===== config.mk =====
export PLATFORM = asap7
export DESIGN_NAME = mem_stream_loader
export DESIGN_NICKNAME = d
export VERILOG_FILES = /design/src/rtl/mem_if_pkg.sv /design/src/rtl/byte_lane_packer.sv /design/src/rtl/mem_stream_loader.sv
export SDC_FILE = /design/constraint.sdc
export NUM_CORES = 1
export LEC_CHECK = 0
export BUFFER_PORTS_ARGS = -buffer_cell BUFx2_ASAP7_75t_R
export CAP_MARGIN = 20
export CORE_MARGIN = 1
export CORE_UTILIZATION = 55
export CORNER = BC
export CTS_BUF_LIST = BUFx4_ASAP7_75t_R BUFx8_ASAP7_75t_R
export DETAILED_ROUTE_END_ITERATION = 16
export GPL_ROUTABILITY_DRIVEN = 0
export GPL_TIMING_DRIVEN = 0
export PLACE_DENSITY = 0.82
export SLEW_MARGIN = 20
export SYNTH_ARGS = -nofsm -noshare
export SYNTH_HDL_FRONTEND = slang
export SYNTH_SLANG_ARGS = --single-unit

===== constraint.sdc =====
# times in ps, capacitances in fF
create_clock -name clk_i -period 260 [get_ports clk_i]
set_input_delay 13 -clock clk_i [delete_from_list [all_inputs] [get_ports clk_i]]
set_output_delay 13 -clock clk_i [all_outputs]
set_load 0.5 [all_outputs]

===== src/rtl/mem_if_pkg.sv =====
// Shared types for the tiny-SoC req/gnt memory port and the stream loader FSM.
package mem_if_pkg;

  localparam int StrbWidth = 8;

  typedef logic [31:0]          addr_t;
  typedef logic [63:0]          data_t;
  typedef logic [StrbWidth-1:0] strb_t;

  typedef enum logic [1:0] {
    S_IDLE  = 2'd0,
    S_FILL  = 2'd1,
    S_ISSUE = 2'd2,
    S_DONE  = 2'd3
  } loader_state_e;

endpackage


===== src/rtl/byte_lane_packer.sv =====
// Collects stream bytes into one 64-bit word with per-lane strobes.
// A clear restarts the word at a chosen lane. A clear wins over a load in the same cycle.
module byte_lane_packer
  import mem_if_pkg::*;
(
  input  logic       clk_i,
  input  logic       rst_i,
  input  logic       clear_i,
  input  logic [2:0] clear_lane_i,
  input  logic       load_i,
  input  logic [7:0] byte_i,
  output logic [2:0] lane_o,
  output data_t      data_o,
  output strb_t      strb_o
);

  logic [2:0] lane_q;
  data_t      data_q;
  strb_t      strb_q;

  always_ff @(posedge clk_i) begin
    if (rst_i) begin
      lane_q <= 3'd0;
      data_q <= '0;
      strb_q <= '0;
    end else if (clear_i) begin
      lane_q <= clear_lane_i;
      data_q <= '0;
      strb_q <= '0;
    end else if (load_i) begin
      data_q[{lane_q, 3'b000} +: 8] <= byte_i;
      strb_q[lane_q]                <= 1'b1;
      lane_q                        <= lane_q + 3'd1;
    end
  end

  assign lane_o = lane_q;
  assign data_o = data_q;
  assign strb_o = strb_q;

endmodule


===== src/rtl/mem_stream_loader.sv =====
// Turns a byte stream into 64-bit strobed writes on the req/gnt memory port.
// All outputs come from registered state, so there is no path from byte_* or mem_gnt_i to an output.
//
// state   | meaning
// S_IDLE  | waiting for start_i
// S_FILL  | accepting bytes into the current word
// S_ISSUE | write request held until granted
// S_DONE  | one-cycle done pulse
module mem_stream_loader
  import mem_if_pkg::*;
#(
  parameter int AddrWidth = 32,
  parameter int DataWidth = 64
) (
  input  logic                 clk_i,
  input  logic                 rst_i,
  input  logic                 start_i,
  input  logic [AddrWidth-1:0] base_addr_i,
  input  logic                 byte_valid_i,
  input  logic [7:0]           byte_i,
  input  logic                 byte_last_i,
  output logic                 byte_ready_o,
  output logic                 mem_req_o,
  input  logic                 mem_gnt_i,
  output logic [AddrWidth-1:0] mem_addr_o,
  output logic [DataWidth-1:0] mem_wdata_o,
  output logic [StrbWidth-1:0] mem_strb_o,
  output logic                 mem_we_o,
  output logic                 busy_o,
  output logic                 done_o,
  output logic [31:0]          words_o
);

  loader_state_e        state_q, state_d;
  logic [AddrWidth-4:0] word_addr_q;
  logic                 last_q;
  logic [31:0]          words_q;

  logic       accept, word_end, granted, start_load;
  logic [2:0] lane;
  data_t      pack_data;
  strb_t      pack_strb;

  assign start_load = (state_q == S_IDLE) && start_i;
  assign accept     = (state_q == S_FILL) && byte_valid_i;
  assign word_end   = accept && ((lane == 3'd7) || byte_last_i);
  assign granted    = (state_q == S_ISSUE) && mem_gnt_i;

  always_ff @(posedge clk_i) begin
    if (rst_i) state_q <= S_IDLE;
    else       state_q <= state_d;
  end

  always_comb begin
    state_d = state_q;
    unique case (state_q)
      S_IDLE:  if (start_i)   state_d = S_FILL;
      S_FILL:  if (word_end)  state_d = S_ISSUE;
      S_ISSUE: if (mem_gnt_i) state_d = last_q ? S_DONE : S_FILL;
      S_DONE:                 state_d = S_IDLE;
      default:                state_d = S_IDLE;
    endcase
  end

  always_comb begin
    byte_ready_o = 1'b0;
    mem_req_o    = 1'b0;
    done_o       = 1'b0;
    busy_o       = 1'b1;
    unique case (state_q)
      S_IDLE:  busy_o       = 1'b0;
      S_FILL:  byte_ready_o = 1'b1;
      S_ISSUE: mem_req_o    = 1'b1;
      S_DONE:  done_o       = 1'b1;
      default: busy_o       = 1'b0;
    endcase
  end

  // last_q follows every accepted byte; only the value at the word-ending byte matters.
  always_ff @(posedge clk_i) begin
    if (rst_i) begin
      word_addr_q <= '0;
      last_q      <= 1'b0;
      words_q     <= '0;
    end else begin
      if (start_load) begin
        word_addr_q <= base_addr_i[AddrWidth-1:3];
        last_q      <= 1'b0;
        words_q     <= '0;
      end
      if (accept) last_q <= byte_last_i;
      if (granted) begin
        word_addr_q <= word_addr_q + 1'b1;
        words_q     <= words_q + 32'd1;
      end
    end
  end

  byte_lane_packer u_packer (
    .clk_i        (clk_i),
    .rst_i        (rst_i),
    .clear_i      (start_load || granted),
    .clear_lane_i (granted ? 3'd0 : base_addr_i[2:0]),
    .load_i       (accept),
    .byte_i       (byte_i),
    .lane_o       (lane),
    .data_o       (pack_data),
    .strb_o       (pack_strb)
  );

  assign mem_we_o    = mem_req_o;
  assign mem_addr_o  = {word_addr_q, 3'b000};
  assign mem_wdata_o = pack_data;
  assign mem_strb_o  = pack_strb;
  assign words_o     = words_q;

endmodule


==> load_flow_metrics.sql, run 1 <==
INSERT INTO impl_metrics (metric_group, metric, value, unit) VALUES
('synth', 'ys.flop_type', 'DFFHQNx1_ASAP7_75t_R', ''),
('outcome', 'outcome', 'completed', ''),
('clock_network', 'post-cts-setup-buffer-count', '0', ''),
('power_and_ir_drop', 'ir_worst_vdd', '5.597', 'mV'),
('synth', 'synth-seq-area-share', '40.50', '%'),
('drt', 'wl_m3', '1202', 'um'),
('sta', 'fin_skew', '4.471', 'ps'),
('sta', 'layout_worst_path_cycle_share', '92.78', '%'),
('critical_path', 'critical_path_required', '310', 'ps'),
('sta', 'slew_viol_final', '0', ''),
('die', 'initial_core_util', '56.27', '%'),
('cells_and_area', 'final_layout_size_suffix_gt1_share', '46.06', '%'),
('sta', 'final_hold_viol_count', '0', ''),
('synth', 'ys_warn_count', '1', ''),
('synth', 'synth.cell_area', '100.1', 'um^2'),
('cells_and_area', 'postLayoutCellArea', '128.3', 'um^2'),
('synth', 'asyncSetResetFlopFracSynth', '0', '%'),
('grt', 'grtUsageTotal', '12.68', '%'),
('placed_design', 'preCtsSetupSlack', '33.81', 'ps'),
('power_and_ir_drop', 'power_density', '14530', 'nW/um^2'),
('die', 'floorplan.io_pins', '187', ''),
('critical_path', 'setup_slack_reg_to_reg', '19', 'ps'),
('die', 'floorplan.die.height', '15.49', 'um'),
('clock_network', 'cts_tree', 'built', ''),
('drt', 'ant_nets', '0', ''),
('synth', 'synth_commonest_cells', 'INVx1_ASAP7_75t_R (147), DFFHQNx1_ASAP7_75t_R (139), NAND2x1_ASAP7_75t_R (83)', ''),
('sta', 'fmax', '4.146', 'GHz'),
('synth', 'post-synth-top-area-cell', 'DFFHQNx1_ASAP7_75t_R', ''),
('power_and_ir_drop', 'report.power.total', '1.864', 'mW'),
('min_path', 'holdPathEnd', 'word_addr_q[16]', ''),
('drt', 'first_iter_violations', '231', ''),
('drt', 'm2Wirelength', '886', 'um'),
('critical_path', 'crit-reg2reg-capture', 'word_addr_q[28]', ''),
('grt', 'first_pass_grt_wire_length', '3970', 'um'),
('sta', 'final_critical_path_setup_slack', '18.78', 'ps'),
('sta', 'timing_worst_slew_pin_value', '65.86', 'ps'),
('sta', 'grt_setup_unrepaired', 'false', ''),
('grt', 'grt.overflow.total', '0', ''),
('synth', 'yosysMostFrequentCell', 'INVx1_ASAP7_75t_R', ''),
('flow_run', 'max_cap_check_violation_count', '0', ''),
('clock_network', 'clock_sinks', '139', ''),
('drt', 'num_vias', '8704', ''),
('die', 'die_width', '15.49', 'um'),
('sta', 'setup_viol', '0', ''),
('critical_path', 'critical_path.startpoint_type', 'flop', ''),
('grt', 'number_of_global_route_vias_before_repair', '8102', ''),
('die', 'floorplan.rows', '49', ''),
('clock_network', 'ctsRootBufferMaster', 'BUFx4_ASAP7_75t_R', ''),
('sta', 'slew_headroom', '79.42', '%'),
('min_path', 'holdCritPathClass', 'primary input to flop', ''),
('synth', 'postSynthAreaPerCell', '0.1246', 'um^2'),
('critical_path', 'worst_r2r_path_depth', '7', ''),
('power_and_ir_drop', 'clock_network_power_share', '37.3', '%'),
('clock_network', 'clkTransAtPathRegs', '15', 'ps'),
('die', 'core_region_area', '177.9', 'um^2'),
('drt', 'wl', '2547', 'um'),
('synth', 'yosys.area.top_type_share', '40.50', '%'),
('synth', 'synth_top_cells_by_area', 'DFFHQNx1_ASAP7_75t_R (40%), OA211x2_ASAP7_75t_R (8.9%), NAND2x1_ASAP7_75t_R (7.3%)', ''),
('power_and_ir_drop', 'p_comb_share', '15.4', '%'),
('clock_network', 'clock_latency', '59', 'ps'),
('grt', 'pin_count_of_the_biggest_net_entering_global_routing', '17', ''),
('placed_design', 'port_buffers', '183', ''),
('sta', 'final.min_clock_period', '241.2', 'ps'),
('cells_and_area', 'synthToLayoutAreaGrowth', '28.16', '%'),
('synth', 'ys_types', '37', ''),
('die', 'die_outline_area', '239.9', 'um^2'),
('sta', 'fin_setup_tns', '0', 'ps'),
('critical_path', 'source_of_the_worst_register_to_register_timing_path', 'word_addr_q[0]', ''),
('power_and_ir_drop', 'leakage', '82.02', 'nW'),
('placed_design', 'dp_hpwl', '1819', 'um'),
('drt', 'via_per_inst', '7.158', '');
## layer usage
layer,track usage (%),part of all wire (%),up-vias
M2,28.72,35,4456
M1,-,-,3353
M3,24.71,47,763
M6,0,0,0
M4,4.058,13,132
M5,4.588,4.8,0
M7,0,0,-
## power by group through the flow
stage	clock, mW	combinational (mW)	sequential, mW
2_1_floorplan	0	0.169	0.903
3_3_place_gp	0	0.245	0.908
3_5_place_dp	0	0.247	0.908
4_1_cts	0.694	0.283	0.882
5_1_grt	0.718	0.299	0.883
6_report	0.695	0.287	0.882
## stage by stage
| step | hold slack [ps] | instances |
|---|---|---|
| 6_report | 2.988 | 1216 |
| 3_5_place_dp | 29.58 | 1086 |
| 5_1_grt | 1.191 | 1216 |
| 2_1_floorplan | 17.09 | 805 |
| 3_3_place_gp | 29.52 | 1086 |
| 4_1_cts | 0.4011 | 1213 |
## critical path, stage by stage (launching register included)
cell and delay [ps]:
DFFHQNx1_ASAP7_75t_R 52, OR4x2_ASAP7_75t_R 45, OR4x1_ASAP7_75t_R 28, BUFx3_ASAP7_75t_R 22, OR5x1_ASAP7_75t_R 38, OAI21x1_ASAP7_75t_R 7
AO221x1_ASAP7_75t_R 21, BUFx2_ASAP7_75t_R 15
## registers in the layout (all words and copies together), names as in the netlist
name             count
words_o             32
last_q               1
word_addr_q         29
state_q              2
u_packer.strb_o      8
u_packer.data_o     64
u_packer.lane_o      3
## cells by family after synthesis
family	Yosys count	synth area share, %
other	1	0.04370
AND/OR/NAND/NOR	246	23.23
flip-flops	139	40.50
AO/OA/AOI/OAI	214	24.66
XOR/XNOR	3	0.4807
buffers and inverters	200	11.09
## worst max-delay path by stage
stage,cells past startpoint,startpoint,end
floorplan,6,words_o[0],words_o[29]
global placement,6,words_o[0],words_o[29]
detailed placement,5,words_o[0],words_o[31]
CTS,7,word_addr_q[0],word_addr_q[25]
global route,7,word_addr_q[0],word_addr_q[28]
finish,7,word_addr_q[0],word_addr_q[28]
## repair_timing
| action | 4_1_cts | 5_1_grt |
|---|---|---|
| hold buffers | 95 | 3 |
| endpoints found under the hold margin | 104 | 2 |
| gates resized for setup | 0 | 0 |
## layout make-up
cell class                 instances  area [um^2]  area share (%)
buffer                            51        4.520           3.524
sequential                       139        40.53           31.60
tie                                3       0.1312          0.1023
timing repair buffer             281        20.48           15.97
clock inverter                    15        1.852           1.444
tap                               98        2.858           2.228
multi-input combinational        463        48.42           37.75
inverter                         149        6.576           5.126
clock buffer                      17        2.901           2.262
## cells in the final DEF (no fill, tap or decap), types with 6 or more instances in the layout
master / instances
OA21x2_ASAP7_75t_R: 34
AOI21x1_ASAP7_75t_R: 25
NOR2x1_ASAP7_75t_R: 18
AO221x1_ASAP7_75t_R: 6
OR2x2_ASAP7_75t_R: 15
AND4x1_ASAP7_75t_R: 6
NOR3x1_ASAP7_75t_R: 6
INVx1_ASAP7_75t_R: 147
OR4x1_ASAP7_75t_R: 29
NAND2x1_ASAP7_75t_R: 83
BUFx8_ASAP7_75t_R: 16
BUFx3_ASAP7_75t_R: 9
OR5x1_ASAP7_75t_R: 11
BUFx6f_ASAP7_75t_R: 8
OAI21x1_ASAP7_75t_R: 16
BUFx2_ASAP7_75t_R: 313
AND3x1_ASAP7_75t_R: 19
AO22x1_ASAP7_75t_R: 7
AND2x2_ASAP7_75t_R: 13
OR3x1_ASAP7_75t_R: 37
DFFHQNx1_ASAP7_75t_R: 139
OA211x2_ASAP7_75t_R: 76
AO21x1_ASAP7_75t_R: 24
AO32x1_ASAP7_75t_R: 17
(Power assumes the default switching activity.)
==> run 2, diff against run 1 <==
--- a/config.mk
+++ b/config.mk
@@ -8,13 +8,13 @@
 export BUFFER_PORTS_ARGS = -buffer_cell BUFx2_ASAP7_75t_R
 export CAP_MARGIN = 20
 export CORE_MARGIN = 1
-export CORE_UTILIZATION = 55
+export CORE_UTILIZATION = 54
 export CORNER = BC
 export CTS_BUF_LIST = BUFx4_ASAP7_75t_R BUFx8_ASAP7_75t_R
 export DETAILED_ROUTE_END_ITERATION = 16
 export GPL_ROUTABILITY_DRIVEN = 0
 export GPL_TIMING_DRIVEN = 0
-export PLACE_DENSITY = 0.82
+export PLACE_DENSITY = 0.81
 export SLEW_MARGIN = 20
 export SYNTH_ARGS = -nofsm -noshare
 export SYNTH_HDL_FRONTEND = slang
==> run 2 against run 1 <==
Effect of this change:
- non-clock buffer count decreased by 3
- wire length increased by 0.12%
- first-iteration DRC count increased by 3.5%
- die area increased by 1.6%
- count of clock-buffer cells in the layout increased by 2
- sequential power about the same
- setup slack got worse by 1.9 ps
- cell area decreased by 0.31%
- clock skew about the same
- sequential share of layout area increased by 0.097 points
- critical path depth unchanged
- critical path type unchanged
- highest routed layer unchanged
==> load_flow_metrics.sql, run 2 (synthesized netlist as in run 1, its figures left out) <==
INSERT INTO impl_metrics (metric_group, metric, value, unit) VALUES
('outcome', 'outcome', 'completed', ''),
('sta', 'fin_setup_tns', '0', 'ps'),
('die', 'core_region_area', '183.0', 'um^2'),
('grt', 'grtUsageTotal', '12.29', '%'),
('power_and_ir_drop', 'leakage', '81.85', 'nW'),
('sta', 'grt_setup_unrepaired', 'false', ''),
('cells_and_area', 'postLayoutCellArea', '127.9', 'um^2'),
('critical_path', 'worst-endpoint-arrival', '295', 'ps'),
('placed_design', 'total_placed_cells_including_tap_cells', '1088', ''),
('drt', 'ant_nets', '0', ''),
('cells_and_area', 'final_layout_size_suffix_gt1_share', '45.92', '%'),
('critical_path', 'critical_path.cell_chain', 'OR4x2 -> OR4x1 -> BUFx3 -> OR5x1 -> AO21x1 -> AO22x2 -> BUFx2', ''),
('critical_path', 'critPathCaptureType', 'flop', ''),
('cells_and_area', 'layoutNonFillerInstCount', '1215', ''),
('cells_and_area', 'synthToLayoutAreaGrowth', '27.76', '%'),
('critical_path', 'critical_path_required', '312', 'ps'),
('sta', 'fmax', '4.113', 'GHz'),
('drt', 'detail_route.first_pass.iterations', '4', ''),
('min_path', 'holdCritPathClass', 'primary input to flop', ''),
('power_and_ir_drop', 'power_density', '14530', 'nW/um^2'),
('placed_design', 'dpl_cell_area', '116.4', 'um^2'),
('sta', 'final_hold_viol_count', '0', ''),
('sta', 'layout_worst_path_cycle_share', '93.51', '%'),
('clock_network', 'clock_path_buffers', '2', ''),
('sta', 'slew_headroom', '77.47', '%'),
('clock_network', 'clock_latency', '58', 'ps'),
('drt', 'via_per_inst', '7.256', ''),
('clock_network', 'clock_tree.htree_level_count', '4', ''),
('cells_and_area', 'most-common-layout-cells', 'BUFx2_ASAP7_75t_R (310), INVx1_ASAP7_75t_R (147), DFFHQNx1_ASAP7_75t_R (139)', ''),
('sta', 'slew_viol_final', '0', ''),
('cells_and_area', 'final_net_count', '1148', ''),
('drt', 'first_iter_violations', '239', ''),
('cells_and_area', 'antenna_cells', '0', ''),
('power_and_ir_drop', 'ir_worst_vdd', '4.906', 'mV'),
('clock_network', 'post-cts-setup-buffer-count', '0', ''),
('die', 'floorplan.die.height', '15.61', 'um'),
('cells_and_area', 'largest_register_ff_count', '64', ''),
('cells_and_area', 'fill_cells', '972', ''),
('sta', 'timing_worst_slew_pin_value', '72.08', 'ps'),
('grt', 'grt.overflow.total', '0', ''),
('sta', 'final.min_clock_period', '243.1', 'ps'),
('placed_design', 'dp_hpwl', '1805', 'um'),
('critical_path', 'worst-path-buf-inv', '2', ''),
('grt', 'first_pass_grt_wire_length', '3894', 'um'),
('die', 'floorplan.rows', '50', ''),
('critical_path', 'crit_fanout', '9', ''),
('clock_network', 'clock_sinks', '139', ''),
('clock_network', 'ctsRootBufferMaster', 'BUFx4_ASAP7_75t_R', ''),
('die', 'initial_core_util', '54.70', '%'),
('placed_design', 'port_buffers', '183', ''),
('sta', 'setup_viol', '0', ''),
('grt', 'number_of_global_route_vias_before_repair', '7906', ''),
('sta', 'fin_skew', '4.458', 'ps'),
('die', 'die_outline_area', '243.8', 'um^2'),
('critical_path', 'critical_path.max_stage_delay', '53', 'ps'),
('flow_run', 'max_cap_check_violation_count', '0', ''),
('critical_path', 'critical_path.top_delay_family', 'simple AND/OR/NAND/NOR gates', ''),
('drt', 'detail_route.drc_violations', '0', ''),
('cells_and_area', 'mostFrequentLayoutCell', 'BUFx2_ASAP7_75t_R', ''),
('drt', 'num_vias', '8816', ''),
('die', 'floorplan.io_pins', '187', ''),
('clock_network', 'cts_tree', 'built', ''),
('cells_and_area', 'postLayoutCoreUtil', '69.89', '%'),
('critical_path', 'critical_path.startpoint_type', 'flop', ''),
('clock_network', 'cts-buffers-inserted', '17', ''),
('die', 'die_width', '15.61', 'um'),
('critical_path', 'cp_slowest_cell', 'DFFHQNx1_ASAP7_75t_R', ''),
('drt', 'wl', '2550', 'um'),
('grt', 'pin_count_of_the_biggest_net_entering_global_routing', '17', ''),
('drt', 'wl_per_cell', '2.099', 'um'),
('clock_network', 'clkTransAtPathRegs', '14', 'ps'),
('critical_path', 'crit_type', 'flop to flop', '');
run 2: worst paths after layout:
path         slack [ps]  cells after the start                  to          startpoint
min reg2reg          37                      1  u_packer.strb_o[6]  u_packer.strb_o[6]
max reg2reg          17                      7     word_addr_q[25]      word_addr_q[0]
min                   2                      4      word_addr_q[0]           mem_gnt_i
max                  17                      7     word_addr_q[25]      word_addr_q[0]
run 2: metrics by stage:
stage | power [mW] | hold slack, ps | setup WS [ps]
floorplan | 1.073 | 17.09 | 45.85
global placement | 1.153 | 29.24 | 34.75
detailed placement | 1.155 | 29.35 | 34.07
CTS | 1.854 | 1.563 | 22.91
global route | 1.896 | 0.8575 | 14.23
finish | 1.858 | 2.367 | 16.87
run 2: worst min-delay path: stages:
cell,delay [ps]
BUFx2_ASAP7_75t_R,15
AO32x1_ASAP7_75t_R,19
AO21x1_ASAP7_75t_R,12
AND2x2_ASAP7_75t_R,13
run 2: final cells by class:
| cell class | instances | area (um^2) | share of cell area [%] |
|---|---|---|---|
| inverter | 149 | 6.576 | 5.142 |
| multi-input combinational | 463 | 48.42 | 37.86 |
| sequential | 139 | 40.53 | 31.70 |
| timing repair buffer | 278 | 20.27 | 15.85 |
| tie | 3 | 0.1312 | 0.1026 |
| clock inverter | 13 | 1.341 | 1.049 |
| tap | 100 | 2.916 | 2.280 |
| clock buffer | 19 | 3.178 | 2.485 |
| buffer | 51 | 4.520 | 3.534 |
run 2: per-layer routing:
metal	share of wire, %	vias to the layer above	wire length [um]	track usage, %
M1	-	3347	-	-
M7	0	-	0	0
M5	3.5	0	90	3.314
M6	0	0	0	0
M2	37	4564	943	29.00
M3	46	784	1174	23.98
M4	13	121	341	3.800
run 2: power breakdown:
group	switching, mW	internal, mW	leakage, nW
clock	0.345	0.344	3.58
sequential	0.0340	0.849	22.8
combinational	0.142	0.143	55.4
run 2: repair_timing:
| item | in CTS | in global routing |
|---|---|---|
| endpoints found under the hold margin | 104 | 0 |
| gates resized for setup | 0 | 0 |
| hold buffers | 95 | 0 |
